File: src/rtl/mem_stage_pkg.sv
// mem_stage_pkg: shared widths, opcode size ranges, access-size and FSM types for the memory stage.
// Latency: n/a (types, constants and pure functions only).
// Backpressure: n/a.
package mem_stage_pkg;

  localparam int DATA_W = 32;
  localparam int REG_W  = 5;
  localparam int EXC_W  = 8;
  localparam int OPC_W  = 5;

  // Opcode ranges that select the memory access size
  localparam logic [OPC_W-1:0] OPC_WORD_LO = 5'd3;
  localparam logic [OPC_W-1:0] OPC_WORD_HI = 5'd5;
  localparam logic [OPC_W-1:0] OPC_DBL_LO  = 5'd6;
  localparam logic [OPC_W-1:0] OPC_DBL_HI  = 5'd8;
  localparam logic [OPC_W-1:0] OPC_BYTE_LO = 5'd9;
  localparam logic [OPC_W-1:0] OPC_BYTE_HI = 5'd11;

  typedef enum logic [1:0] {
    SZ_W = 2'd0,  // 4 bytes
    SZ_D = 2'd1,  // 2 bytes
    SZ_B = 2'd2   // 1 byte
  } size_e;

  typedef enum logic {
    IDLE = 1'b0,  // no partial load/store outstanding
    HALF = 1'b1   // first beat of a misaligned access seen, waiting for the second
  } state_e;

  // Non-memory opcodes fall back to word size; their size is never used for data.
  function automatic size_e decode_size(input logic [OPC_W-1:0] opc);
    size_e sz;
    sz = SZ_W;
    if (opc >= OPC_WORD_LO && opc <= OPC_WORD_HI) begin
      sz = SZ_W;
    end else if (opc >= OPC_DBL_LO && opc <= OPC_DBL_HI) begin
      sz = SZ_D;
    end else if (opc >= OPC_BYTE_LO && opc <= OPC_BYTE_HI) begin
      sz = SZ_B;
    end
    return sz;
  endfunction

  // True when an access of this size at this offset spills into the next word.
  function automatic logic crosses_word(input size_e sz, input logic [1:0] off);
    return ((sz == SZ_W) && (off != 2'd0)) || ((sz == SZ_D) && (off == 2'd3));
  endfunction

endpackage

File: src/rtl/mem_stage_if.sv
// mem_stage_if: execute-entry, flush and forwarding signals between execute and the memory stage.
// Latency: n/a (wires only).
// Backpressure: none carried; clk_en/halt are the only stall and drain controls.
interface mem_stage_if;
  import mem_stage_pkg::*;

  // control
  logic              clk_en;
  logic              halt;
  // execute entry
  logic              bubble_in;
  logic [OPC_W-1:0]  opcode;
  logic [REG_W-1:0]  tgt_1;
  logic [REG_W-1:0]  tgt_2;
  logic [DATA_W-1:0] result_1;
  logic [DATA_W-1:0] result_2;
  logic [DATA_W-1:0] addr;
  logic              is_load;
  logic              is_store;
  logic              was_misaligned;
  logic              tgts_cr;
  logic [EXC_W-1:0]  exc_in;
  logic [DATA_W-1:0] pc_in;
  logic [DATA_W-1:0] rdata;
  // flush requests from writeback
  logic              exc_in_wb;
  logic              rfe_in_wb;
  // registered stage outputs
  logic [DATA_W-1:0] mem_result_out_1;
  logic [DATA_W-1:0] mem_result_out_2;
  logic [REG_W-1:0]  mem_tgt_1;
  logic [REG_W-1:0]  mem_tgt_2;
  logic              mem_bubble;
  logic              is_load_mem;
  logic              mem_tgts_cr;
  logic [EXC_W-1:0]  exc_out;
  logic [DATA_W-1:0] pc_out;
  logic [OPC_W-1:0]  opcode_out;

  // execute side: drives the entry, consumes the forwarding outputs
  modport master (
    output clk_en, halt, bubble_in, opcode, tgt_1, tgt_2, result_1, result_2, addr,
           is_load, is_store, was_misaligned, tgts_cr, exc_in, pc_in, rdata,
           exc_in_wb, rfe_in_wb,
    input  mem_result_out_1, mem_result_out_2, mem_tgt_1, mem_tgt_2, mem_bubble,
           is_load_mem, mem_tgts_cr, exc_out, pc_out, opcode_out
  );

  // memory stage side
  modport slave (
    input  clk_en, halt, bubble_in, opcode, tgt_1, tgt_2, result_1, result_2, addr,
           is_load, is_store, was_misaligned, tgts_cr, exc_in, pc_in, rdata,
           exc_in_wb, rfe_in_wb,
    output mem_result_out_1, mem_result_out_2, mem_tgt_1, mem_tgt_2, mem_bubble,
           is_load_mem, mem_tgts_cr, exc_out, pc_out, opcode_out
  );

endinterface

File: src/rtl/mem_stage_load_align.sv
// load_align: extracts, shifts, merges and extends load data from the memory read word (option: LOAD_SIGN_EXT_EN).
// Latency: combinational.
// Backpressure: none.
module load_align
  import mem_stage_pkg::*;
(
  input  size_e             size_i,
  input  logic [1:0]        off_i,     // current offset on beat 0 / aligned, latched offset on beat 1
  input  logic [DATA_W-1:0] rdata_i,
  input  logic [DATA_W-1:0] part_i,    // low bytes captured on the first beat
  input  logic              second_i,  // merge part_i with the next word's low bytes
  output logic [DATA_W-1:0] shifted_o, // rdata moved down by the byte offset; also the part to capture
  output logic [DATA_W-1:0] data_o
);

`ifdef LOAD_SIGN_EXT_EN
  localparam logic SIGN_EXT = 1'b1;
`else
  localparam logic SIGN_EXT = 1'b0;
`endif

  logic [4:0]        sh_down;
  logic [5:0]        sh_up;
  logic [DATA_W-1:0] raw;

  assign sh_down   = {off_i, 3'b000};
  // Bytes still missing from beat 1 sit at the bottom of rdata and move up past the captured ones.
  assign sh_up     = 6'd32 - {1'b0, off_i, 3'b000};
  assign shifted_o = rdata_i >> sh_down;

  // Select the raw little-endian value, then extend it to the access size
  always_comb begin
    raw = shifted_o;
    if (second_i) begin
      case (size_i)
        SZ_W:    raw = part_i | (rdata_i << sh_up);
        SZ_D:    raw = {16'h0000, rdata_i[7:0], part_i[7:0]};
        default: raw = shifted_o;
      endcase
    end
    case (size_i)
      SZ_B:    data_o = {{24{SIGN_EXT & raw[7]}}, raw[7:0]};
      SZ_D:    data_o = {{16{SIGN_EXT & raw[15]}}, raw[15:0]};
      default: data_o = raw;
    endcase
  end

endmodule

File: src/rtl/mem_stage.sv
// mem_stage: registers one execute entry per cycle, aligns/extends load data, merges misaligned two-beat loads (option: LOAD_SIGN_EXT_EN).
// Latency: 1 cycle entry to outputs; a misaligned access emits a bubble for beat 0 and its result one cycle after beat 1.
// Backpressure: none; clk_en low freezes all state, halt and flush force bubble outputs and drop any partial merge.
module mem_stage
  import mem_stage_pkg::*;
(
  input  logic       clk,
  input  logic       rst_n,
  mem_stage_if.slave mem_if
);

  size_e             size_w;
  logic [1:0]        off_w;
  logic [1:0]        align_off_w;
  logic              mem_acc_w;
  logic              has_exc_w;
  logic              flush_w;
  logic              first_beat_w;
  logic              second_beat_w;
  logic              orphan_w;
  logic              merge_w;
  logic [DATA_W-1:0] shifted_w;
  logic [DATA_W-1:0] load_data_w;
  logic              unused_addr_w;

  state_e            state_q, state_d;
  logic [DATA_W-1:0] part_q, part_d;
  logic [1:0]        off_q, off_d;
  logic              bubble_q, bubble_d;
  logic [DATA_W-1:0] res1_q, res1_d;
  logic [DATA_W-1:0] res2_q, res2_d;
  logic [REG_W-1:0]  tgt1_q, tgt1_d;
  logic [REG_W-1:0]  tgt2_q, tgt2_d;
  logic              ld_q, ld_d;
  logic              cr_q, cr_d;
  logic [EXC_W-1:0]  exc_q, exc_d;
  logic [DATA_W-1:0] pc_q, pc_d;
  logic [OPC_W-1:0]  opc_q, opc_d;

  assign size_w        = decode_size(mem_if.opcode);
  assign off_w         = mem_if.addr[1:0];
  assign unused_addr_w = ^mem_if.addr[DATA_W-1:2];

  assign mem_acc_w = (mem_if.is_load || mem_if.is_store) && !mem_if.bubble_in;
  assign has_exc_w = (mem_if.exc_in != '0);
  assign flush_w   = mem_if.exc_in_wb || mem_if.rfe_in_wb;

  // A faulting access is reported on its own beat rather than split into two.
  assign first_beat_w  = mem_acc_w && !mem_if.was_misaligned && !has_exc_w &&
                         crosses_word(size_w, off_w);
  assign second_beat_w = !mem_if.bubble_in && mem_if.was_misaligned && (state_q == HALF);
  assign orphan_w      = !mem_if.bubble_in && mem_if.was_misaligned && (state_q == IDLE);
  assign merge_w       = second_beat_w && mem_if.is_load;
  assign align_off_w   = merge_w ? off_q : off_w;

  load_align u_load_align (
    .size_i    (size_w),
    .off_i     (align_off_w),
    .rdata_i   (mem_if.rdata),
    .part_i    (part_q),
    .second_i  (merge_w),
    .shifted_o (shifted_w),
    .data_o    (load_data_w)
  );

  // FSM state register; clk_en low freezes a merge in progress
  always_ff @(posedge clk or negedge rst_n) begin
    if (!rst_n) begin
      state_q <= IDLE;
    end else if (mem_if.clk_en) begin
      state_q <= state_d;
    end
  end

  // Next state: any real entry other than a first beat ends a pending merge; bubbles keep it
  always_comb begin
    state_d = state_q;
    if (mem_if.halt || flush_w) begin
      state_d = IDLE;
    end else if (!mem_if.bubble_in) begin
      state_d = first_beat_w ? HALF : IDLE;
    end
  end

  // Next values of the stage outputs and the merge buffer
  always_comb begin
    bubble_d = 1'b1;
    tgt1_d   = '0;
    tgt2_d   = '0;
    ld_d     = 1'b0;
    cr_d     = 1'b0;
    exc_d    = '0;
    res1_d   = mem_if.is_load ? load_data_w : mem_if.result_1;
    res2_d   = mem_if.result_2;
    pc_d     = mem_if.pc_in;
    opc_d    = mem_if.opcode;
    part_d   = part_q;
    off_d    = off_q;
    if (mem_if.halt || flush_w) begin
      part_d = '0;
      off_d  = '0;
    end else if (mem_if.bubble_in || orphan_w) begin
      // emitted as a bubble; a pending merge survives plain bubbles
    end else if (first_beat_w) begin
      ld_d   = mem_if.is_load;
      part_d = shifted_w;
      off_d  = off_w;
    end else begin
      bubble_d = 1'b0;
      ld_d     = mem_if.is_load;
      exc_d    = mem_if.exc_in;
      if (!has_exc_w) begin
        tgt1_d = mem_if.tgt_1;
        tgt2_d = mem_if.tgt_2;
        cr_d   = mem_if.tgts_cr;
      end
    end
  end

  // Pipeline output registers and merge buffer
  always_ff @(posedge clk or negedge rst_n) begin
    if (!rst_n) begin
      bubble_q <= 1'b1;
      res1_q   <= '0;
      res2_q   <= '0;
      tgt1_q   <= '0;
      tgt2_q   <= '0;
      ld_q     <= 1'b0;
      cr_q     <= 1'b0;
      exc_q    <= '0;
      pc_q     <= '0;
      opc_q    <= '0;
      part_q   <= '0;
      off_q    <= '0;
    end else if (mem_if.clk_en) begin
      bubble_q <= bubble_d;
      res1_q   <= res1_d;
      res2_q   <= res2_d;
      tgt1_q   <= tgt1_d;
      tgt2_q   <= tgt2_d;
      ld_q     <= ld_d;
      cr_q     <= cr_d;
      exc_q    <= exc_d;
      pc_q     <= pc_d;
      opc_q    <= opc_d;
      part_q   <= part_d;
      off_q    <= off_d;
    end
  end

  assign mem_if.mem_bubble       = bubble_q;
  assign mem_if.mem_result_out_1 = res1_q;
  assign mem_if.mem_result_out_2 = res2_q;
  assign mem_if.mem_tgt_1        = tgt1_q;
  assign mem_if.mem_tgt_2        = tgt2_q;
  assign mem_if.is_load_mem      = ld_q;
  assign mem_if.mem_tgts_cr      = cr_q;
  assign mem_if.exc_out          = exc_q;
  assign mem_if.pc_out           = pc_q;
  assign mem_if.opcode_out       = opc_q;

endmodule

File: src/flat_wrapper.sv
// flat-port wrapper written by rule: the top's interface ports become plain ports
module mem_stage_flat import mem_stage_pkg::*;
  (clk, rst_n, mem_if_clk_en, mem_if_halt, mem_if_bubble_in, mem_if_opcode, mem_if_tgt_1, mem_if_tgt_2, mem_if_result_1, mem_if_result_2, mem_if_addr, mem_if_is_load, mem_if_is_store, mem_if_was_misaligned, mem_if_tgts_cr, mem_if_exc_in, mem_if_pc_in, mem_if_rdata, mem_if_exc_in_wb, mem_if_rfe_in_wb, mem_if_mem_result_out_1, mem_if_mem_result_out_2, mem_if_mem_tgt_1, mem_if_mem_tgt_2, mem_if_mem_bubble, mem_if_is_load_mem, mem_if_mem_tgts_cr, mem_if_exc_out, mem_if_pc_out, mem_if_opcode_out);
  mem_stage_if mem_if_i ();
  input  logic clk;
  input  logic rst_n;
  input wire logic [$bits(mem_if_i.clk_en)-1:0] mem_if_clk_en;
  input wire logic [$bits(mem_if_i.halt)-1:0] mem_if_halt;
  input wire logic [$bits(mem_if_i.bubble_in)-1:0] mem_if_bubble_in;
  input wire logic [$bits(mem_if_i.opcode)-1:0] mem_if_opcode;
  input wire logic [$bits(mem_if_i.tgt_1)-1:0] mem_if_tgt_1;
  input wire logic [$bits(mem_if_i.tgt_2)-1:0] mem_if_tgt_2;
  input wire logic [$bits(mem_if_i.result_1)-1:0] mem_if_result_1;
  input wire logic [$bits(mem_if_i.result_2)-1:0] mem_if_result_2;
  input wire logic [$bits(mem_if_i.addr)-1:0] mem_if_addr;
  input wire logic [$bits(mem_if_i.is_load)-1:0] mem_if_is_load;
  input wire logic [$bits(mem_if_i.is_store)-1:0] mem_if_is_store;
  input wire logic [$bits(mem_if_i.was_misaligned)-1:0] mem_if_was_misaligned;
  input wire logic [$bits(mem_if_i.tgts_cr)-1:0] mem_if_tgts_cr;
  input wire logic [$bits(mem_if_i.exc_in)-1:0] mem_if_exc_in;
  input wire logic [$bits(mem_if_i.pc_in)-1:0] mem_if_pc_in;
  input wire logic [$bits(mem_if_i.rdata)-1:0] mem_if_rdata;
  input wire logic [$bits(mem_if_i.exc_in_wb)-1:0] mem_if_exc_in_wb;
  input wire logic [$bits(mem_if_i.rfe_in_wb)-1:0] mem_if_rfe_in_wb;
  output wire logic [$bits(mem_if_i.mem_result_out_1)-1:0] mem_if_mem_result_out_1;
  output wire logic [$bits(mem_if_i.mem_result_out_2)-1:0] mem_if_mem_result_out_2;
  output wire logic [$bits(mem_if_i.mem_tgt_1)-1:0] mem_if_mem_tgt_1;
  output wire logic [$bits(mem_if_i.mem_tgt_2)-1:0] mem_if_mem_tgt_2;
  output wire logic [$bits(mem_if_i.mem_bubble)-1:0] mem_if_mem_bubble;
  output wire logic [$bits(mem_if_i.is_load_mem)-1:0] mem_if_is_load_mem;
  output wire logic [$bits(mem_if_i.mem_tgts_cr)-1:0] mem_if_mem_tgts_cr;
  output wire logic [$bits(mem_if_i.exc_out)-1:0] mem_if_exc_out;
  output wire logic [$bits(mem_if_i.pc_out)-1:0] mem_if_pc_out;
  output wire logic [$bits(mem_if_i.opcode_out)-1:0] mem_if_opcode_out;
  assign mem_if_i.clk_en = mem_if_clk_en;
  assign mem_if_i.halt = mem_if_halt;
  assign mem_if_i.bubble_in = mem_if_bubble_in;
  assign mem_if_i.opcode = mem_if_opcode;
  assign mem_if_i.tgt_1 = mem_if_tgt_1;
  assign mem_if_i.tgt_2 = mem_if_tgt_2;
  assign mem_if_i.result_1 = mem_if_result_1;
  assign mem_if_i.result_2 = mem_if_result_2;
  assign mem_if_i.addr = mem_if_addr;
  assign mem_if_i.is_load = mem_if_is_load;
  assign mem_if_i.is_store = mem_if_is_store;
  assign mem_if_i.was_misaligned = mem_if_was_misaligned;
  assign mem_if_i.tgts_cr = mem_if_tgts_cr;
  assign mem_if_i.exc_in = mem_if_exc_in;
  assign mem_if_i.pc_in = mem_if_pc_in;
  assign mem_if_i.rdata = mem_if_rdata;
  assign mem_if_i.exc_in_wb = mem_if_exc_in_wb;
  assign mem_if_i.rfe_in_wb = mem_if_rfe_in_wb;
  assign mem_if_mem_result_out_1 = mem_if_i.mem_result_out_1;
  assign mem_if_mem_result_out_2 = mem_if_i.mem_result_out_2;
  assign mem_if_mem_tgt_1 = mem_if_i.mem_tgt_1;
  assign mem_if_mem_tgt_2 = mem_if_i.mem_tgt_2;
  assign mem_if_mem_bubble = mem_if_i.mem_bubble;
  assign mem_if_is_load_mem = mem_if_i.is_load_mem;
  assign mem_if_mem_tgts_cr = mem_if_i.mem_tgts_cr;
  assign mem_if_exc_out = mem_if_i.exc_out;
  assign mem_if_pc_out = mem_if_i.pc_out;
  assign mem_if_opcode_out = mem_if_i.opcode_out;
  mem_stage u_core (.clk(clk), .rst_n(rst_n), .mem_if(mem_if_i));
endmodule
File: config.mk
export PLATFORM = asap7
export DESIGN_NAME = mem_stage_flat
export DESIGN_NICKNAME = d
export VERILOG_FILES = /design/src/rtl/mem_stage_pkg.sv /design/src/rtl/mem_stage_if.sv /design/src/rtl/mem_stage_load_align.sv /design/src/rtl/mem_stage.sv /design/src/flat_wrapper.sv
export SDC_FILE = /design/constraint.sdc
export NUM_CORES = 1
export LEC_CHECK = 0
export BUFFER_PORTS_ARGS = -buffer_cell BUFx2_ASAP7_75t_R
export CORE_MARGIN = 1.2
export CORE_UTILIZATION = 35
export CORNER = BC
export DETAILED_ROUTE_END_ITERATION = 8
export GPL_ROUTABILITY_DRIVEN = 1
export MAX_ROUTING_LAYER = M5
export PLACE_DENSITY = 0.62
export SLEW_MARGIN = 20
export SYNTH_ARGS = -nofsm -noshare
export SYNTH_HDL_FRONTEND = slang
export SYNTH_SLANG_ARGS = --single-unit
File: constraint.sdc
# times in ps, capacitances in fF
create_clock -name clk -period 590 [get_ports clk]
set_clock_uncertainty 5 [all_clocks]
set_input_delay 118 -clock clk [delete_from_list [all_inputs] [get_ports clk]]
set_output_delay 118 -clock clk [all_outputs]
set_load 2 [all_outputs]
======== Word level (Yosys, flattened, before mapping) ========
Index checks and enable logic that the tools add are counted.
operators by class
  mux-type cells .......................... 36
  shift operators ......................... 2
  order comparisons ....................... 6
  reduce and logical (&&, ||, !) cells .... 27
  bitwise operators ....................... 2
  equal/unequal tests ..................... 5
  $add $sub $neg .......................... 1
operators by type and width
  cell                 count
  $mux 32              5
  $pmux 32 s2          2
  $mux 5               8
  $or 32x32->32        1
  $shl 32x6->32        1
  $shr 32x5->32        1
  $mux 8               3
  $mux 2               7
  $logic_and 1x1->1    13
  $mux 1               11
  $le 5x4->1 const B   2
  $reduce_bool 8->1    1
  $sub 6x5->6 const A  1
  $ge 5x2->1 const B   1
  $ge 5x3->1 const B   1
  $ge 5x4->1 const B   1
  $le 5x3->1 const B   1
  $logic_or 1x1->1     5
  $eq 2x2->1 const B   2
  $ne 2x1->1 const B   2
  $reduce_bool 2->1    2
  $logic_not 1->1      3
  $reduce_and 3->1     1
  $eq 2x1->1 const B   1
  other kinds (3)      3
word-level totals
  output and inout port bits .............. 122
  bits in registers ....................... 157
  input port bits ......................... 194
  word-level logic and storage cells ...... 92

======== Depth between registers and ports, before layout ========
  depth in word-level cells ............... 12
  gate-level depth with buffers ........... 9
  depth with buffers taken out ............ 6

======== By module ========
Synthesis repeated with hierarchy kept, for this count alone.
unflattened totals
  cells, all modules ...................... 955
  area, all modules ....................... 126.788 µm²
by module, submodules not included
  module      seq. area each (µm²)  cells an instance  area each (µm²)  times used
  mem_stage   59.516                739                105.384          1
  load_align  0.000                 216                21.403           1

======== Least setup slack after synthesis ========
No wires, ideal clock.
  path type ............................... input to register
  from .................................... input mem_if_bubble_in
  to ...................................... register u_core.res1_q[19] (netlist: u_core.mem_if.mem_result_out_1[19])
  data required time ...................... 570.1 ps
  setup time .............................. 14.9 ps
  path slack .............................. 295.3 ps
  path buffers ............................ 3
  arrival ................................. 274.8 ps
  stages on the path ...................... 8
  path through ............................ INVx1 AND4x1 BUFx3 OA21x2 BUFx3 BUFx2 AND3x1 OA222x2
between the ends
  longest elaborated chain between the ends .. 12
  elaborated cells on any way between the ends .. 13
  classes of those cells .................. add/sub (1); shift (2); mux (5); bitwise (1); reduce/logical (4)
ends and longest elaborated chain
  what                                 line                        text
  start: declaration                   flat_wrapper.sv:9           input wire logic [$bits(mem_if_i.bubble_in)-1:0] mem_if_bubble_in;
  $logic_not 1->1 (*)                  mem_stage.sv:51             assign second_beat_w = !mem_if.bubble_in && mem_if.was_misaligned && (state_q == HALF);
  $logic_and 1x1->1 (*) (2 in series)  mem_stage.sv:51
  $logic_and 1x1->1 (*)                mem_stage.sv:53             assign merge_w = second_beat_w && mem_if.is_load;
  $mux 2                               mem_stage.sv:54             assign align_off_w = merge_w ? off_q : off_w;
  $sub 6x5->6                          mem_stage_load_align.sv:28  assign sh_up = 6'd32 - {1'b0, off_i, 3'b000};
  $shl 32x6->32                        mem_stage_load_align.sv:36  SZ_W: raw = part_i | (rdata_i << sh_up);
  $or 32x32->32                        mem_stage_load_align.sv:36
  $pmux 32 s2                          mem_stage_load_align.sv:35  case (size_i)
  $mux 32 (*)                          mem_stage_load_align.sv:34  if (second_i) begin
  $pmux 32 s2 (*)                      mem_stage_load_align.sv:41  case (size_i)
  $mux 32 (*)                          mem_stage.sv:93             res1_d = mem_if.is_load ? load_data_w : mem_if.result_1;
  end signal: assignment               mem_stage.sv:137            res1_q <= res1_d;
  end: declaration                     mem_stage.sv:30             logic [DATA_W-1:0] res1_q, res1_d;
Mark *: on every way between the ends. The rest lies on a longest branch, timed or not.
A chain may end at the register's enable or synchronous reset.

======== Worst setup path in the final report ========
  from .................................... input mem_if_is_load
  to ...................................... register u_core.res1_q[17] (netlist: u_core.mem_if.mem_result_out_1[17])
between the ends
  longest elaborated chain between the ends .. 9
  elaborated cells on any way between the ends .. 10
  classes of those cells .................. add/sub (1); shift (2); mux (5); bitwise (1); reduce/logical (1)
ends and longest elaborated chain
  what                line                        text
  start: declaration  flat_wrapper.sv:16          input wire logic [$bits(mem_if_i.is_load)-1:0] mem_if_is_load;
  $logic_and 1x1->1   mem_stage.sv:53
  $mux 2              mem_stage.sv:54
  $sub 6x5->6         mem_stage_load_align.sv:28
  $shl 32x6->32       mem_stage_load_align.sv:36
  $or 32x32->32       mem_stage_load_align.sv:36
  $pmux 32 s2         mem_stage_load_align.sv:35
  $mux 32             mem_stage_load_align.sv:34
  $pmux 32 s2         mem_stage_load_align.sv:41
  $mux 32 (*)         mem_stage.sv:93
Marked as above.

==> run_results.csv <==
group,metric,value,unit
synth,synth_cells,920,
synth,synth_warnings,1,
routing,drt-m2-wl,1390,microns
routing,wl_m4,383,microns
routing,num_vias,10604,
synth,synth_area,128,sq um
floorplanning,die_y,21.5,microns
global_routing,grt_start_max_net_pins,90,
min_path,hold_end,"u_core.part_q[13]",
setup_path,endpoint_kind,"flop",
final_layout,utilization,0.445,
sta,finalSetupViolCount,0,
floorplanning,dieWidth,21.5,microns
power,p_sw_frac,0.325,
setup_path,r2r_end,"u_core.mem_if.mem_result_out_1[1]",
synth,synth_top_cell_area_share,0.466,
sta,fin_tns_setup,0,ps
setup_path,worstPathRequired,630,ps
min_path,hold_depth,1,
sta,rsz0062_at_grt,"no",
routing,drt_iter0_drc,339,
clock_network,cts_tree,"done",
floorplanning,num_io_pins,316,
placement,io_buffers,285,
power,p_leak,72.9,nW
setup_path,critPathLaunchType,"primary input",
routing,m3RoutedLength,1660,microns
sta,period_needed,384,ps
final_layout,finalNetCount,1519,
floorplanning,placementRows,70,
setup_path,crit_buf_inv,2,
floorplanning,core_region_area,360,sq um
global_routing,grt_overflow,0,
clock_network,cts_hold_buf,0,
run_status,status,"finished clean",
global_routing,grt_usage,0.123,
clock_network,clk_pin_slew,13,ps
final_layout,area_growth,25.4,%
sta,max_freq,2.61,GHz
routing,drc_errors,0,
setup_path,r2r_start,"u_core.state_q",
setup_path,r2r_cells,7,
routing,wl,3690,microns
clock_network,root_buffer,"BUFx4",
synth,synth_area_leaders,"DFFASRHQNx1 47%, AO21x1 10%, INVx1 6.0%",
min_path,worstHoldStart,"u_core.part_q[13]",
final_layout,antenna_cells,0,
floorplanning,dieArea,463,sq um
final_layout,fill_cells,1880,
setup_path,critical_path.max_stage_delay,82,ps
setup_path,crit_family,"compound AO/OA/AOI/OAI gates",
power,total_power,0.000930,W
sta,tightest_slew,208,ps
clock_network,cts_made_buffers,17,
power,comb_power_share,0.247,
synth,yosysUniqueCellTypes,39,
placement,gp_congestion,0.619,
routing,dr.pass1.iters,4,
sta,fin_crit_sh,0.650,
floorplanning,start_util,0.355,
routing,routed_via_density,7.17,
synth,avgSynthCellArea,0.139,sq um
placement,pre_cts_slack,154,ps
sta,worst_slack,206,ps
clock_network,htreeDepth,4,
global_routing,grt_pass1_vias,9460,
clock_network,ctsResizeCount,0,
sta,finalHoldViolations,0,
setup_path,critPathSlowestCell,"OAI21x1",
power,p_seq_frac,0.349,
synth,yosys.area.top_type,"DFFASRHQNx1",
power,switching_power,0.000302,W
setup_path,crit_path_cell_trace,"BUFx2 -> AND4x1 -> OAI21x1 -> BUFx3 -> AO21x1 -> AND3x1 -> OA222x2",
clock_network,clk_latency,64,ps
synth,yosysSeqAreaShare,0.466,
final_layout,layout-drive-gt1-share,0.386,
power,power_density,5810,nW/um^2
sta,slew_headroom,0.350,
job,drv_cap,0,
power,internal_power,0.000628,W
sta,finalMaxSlewViolations,0,
synth,synth_seq_cells,157,
routing,wire_per_inst,2.50,microns
min_path,hold_class,"reg -> reg",
setup_path,crit_arrival,424,ps
power,pwr-share-clk,0.404,
routing,ant_nets,0,
setup_path,crit_type,"in -> reg",
setup_path,cp_max_fo,27,
placement,dpl.hpwl,2740,microns
global_routing,grt_pass1_wl,5440,microns
clock_network,cts_sinks,157,
clock_network,cts_max_path_buffers,2,
power,ir_drop,2.08,mV
clock_network,cts_setup_buffers,0,
setup_path,r2r_slack,233,ps
-- worst max path at each step --
stage                      from                            endpoint  cells past startpoint
2_1_floorplan  mem_if_bubble_in  u_core.mem_if.mem_result_out_1[19]                      8
3_5_place_dp     mem_if_is_load  u_core.mem_if.mem_result_out_1[17]                      7
3_3_place_gp     mem_if_is_load  u_core.mem_if.mem_result_out_1[17]                      7
5_1_grt          mem_if_is_load  u_core.mem_if.mem_result_out_1[17]                      7
6_report         mem_if_is_load  u_core.mem_if.mem_result_out_1[17]                      7
4_1_cts          mem_if_is_load  u_core.mem_if.mem_result_out_1[17]                      7
-- power by group through the flow --
stage | Sequential (W) | Clock [W] | Combinational, W
after floorplan | 0.000329 | 0 | 0.000149
after global placement | 0.000331 | 0 | 0.000229
after detailed placement | 0.000331 | 0 | 0.000230
after CTS | 0.000325 | 0.000381 | 0.000231
after global routing | 0.000326 | 0.000394 | 0.000242
final | 0.000325 | 0.000375 | 0.000230
-- placed cells by master, fill, tap and decap left out, drive strengths merged --
cell	netlist	routed
INV	176	186
AO21	152	152
OR3	3	3
AND5	2	2
OA222	16	16
AND4	2	2
AO31	1	1
OA211	62	62
OR4	5	5
OR2	2	2
OA31	1	1
AO32	22	22
NAND2	24	24
NOR2	32	32
OAI22	9	9
AO221	24	24
TIEHI	1	157
AOI22	8	8
AO22	9	9
BUF	64	316
DFFASRHQN	157	157
AND3	17	17
NOR3	1	1
OAI21	10	10
OA21	14	14
AOI21	11	11
AO211	8	8
AOI211	1	1
AND2	82	82
OR5	3	3
OA221	1	1
-- per-layer routing --
layer,track usage,part of all wire,up-vias
M7,-,0,-
M6,-,0,0
M5,0.0401,0.070,0
M4,0.0308,0.10,188
M3,0.177,0.45,780
M2,0.219,0.38,5813
M1,-,-,3823
-- cells by family after synthesis --
| group | count (synthesis) | share of synthesized area |
|---|---|---|
| other | 1 | 0.000342 |
| buffers and inverters | 240 | 0.102 |
| and+or+nand+nor | 173 | 0.122 |
| DFF | 157 | 0.466 |
| AOI/OAI and AO/OA | 349 | 0.310 |
-- synth_stat cells --
cell / instances
OAI22x1: 9
BUFx4f: 1
AO21x1: 152
OR5x2: 1
TIEHIx1: 1
DFFASRHQNx1: 157
AOI211x1: 1
INVx1: 175
AOI22x1: 8
OR4x1: 5
AND2x2: 81
OR2x2: 2
AND3x1: 16
BUFx6f: 4
INVx3: 1
OR5x1: 2
OA31x2: 1
AO211x2: 8
BUFx12f: 1
AO31x2: 1
AND3x2: 1
BUFx2: 52
BUFx3: 6
NOR3x1: 1
AO221x1: 24
NAND2x1: 24
OA221x2: 1
AO22x1: 9
AND2x4: 1
AO32x1: 22
OR3x1: 3
AND5x1: 2
AND4x1: 2
OA211x2: 62
OA222x2: 16
NOR2x1: 32
OA21x2: 14
AOI21x1: 11
OAI21x1: 10
-- registers in the layout (all words and copies together) (netlist names) --
name	cells
u_core.mem_if.is_load_mem	1
u_core.mem_if.mem_tgts_cr	1
u_core.mem_if.mem_result_out_1	32
u_core.mem_if.mem_tgt_2	5
u_core.off_q	2
u_core.mem_if.mem_result_out_2	32
u_core.part_q	32
u_core.state_q	1
u_core.mem_if.exc_out	8
u_core.mem_if.mem_bubble	1
u_core.mem_if.pc_out	32
u_core.mem_if.mem_tgt_1	5
u_core.mem_if.opcode_out	5
-- final cells by class --
class	count	area, sq um	share of cell area
sequential	157	59.5	0.372
multi-input combinational	522	55.2	0.345
timing repair buffer	294	21.6	0.135
inverter	176	7.76	0.0484
tie	157	6.87	0.0429
clock buffer	22	4.20	0.0262
tap	140	4.08	0.0255
clock inverter	10	0.919	0.00573
-- per-stage QoR --
stage	cell area [sq um]	cells	hold slack (ps)
after floorplan	135	1076	32.3
after global placement	155	1446	33.4
after detailed placement	155	1446	33.8
after CTS	160	1478	34.0
after global routing	160	1478	35.7
final	160	1478	34.0
(Power assumes the default switching activity.)
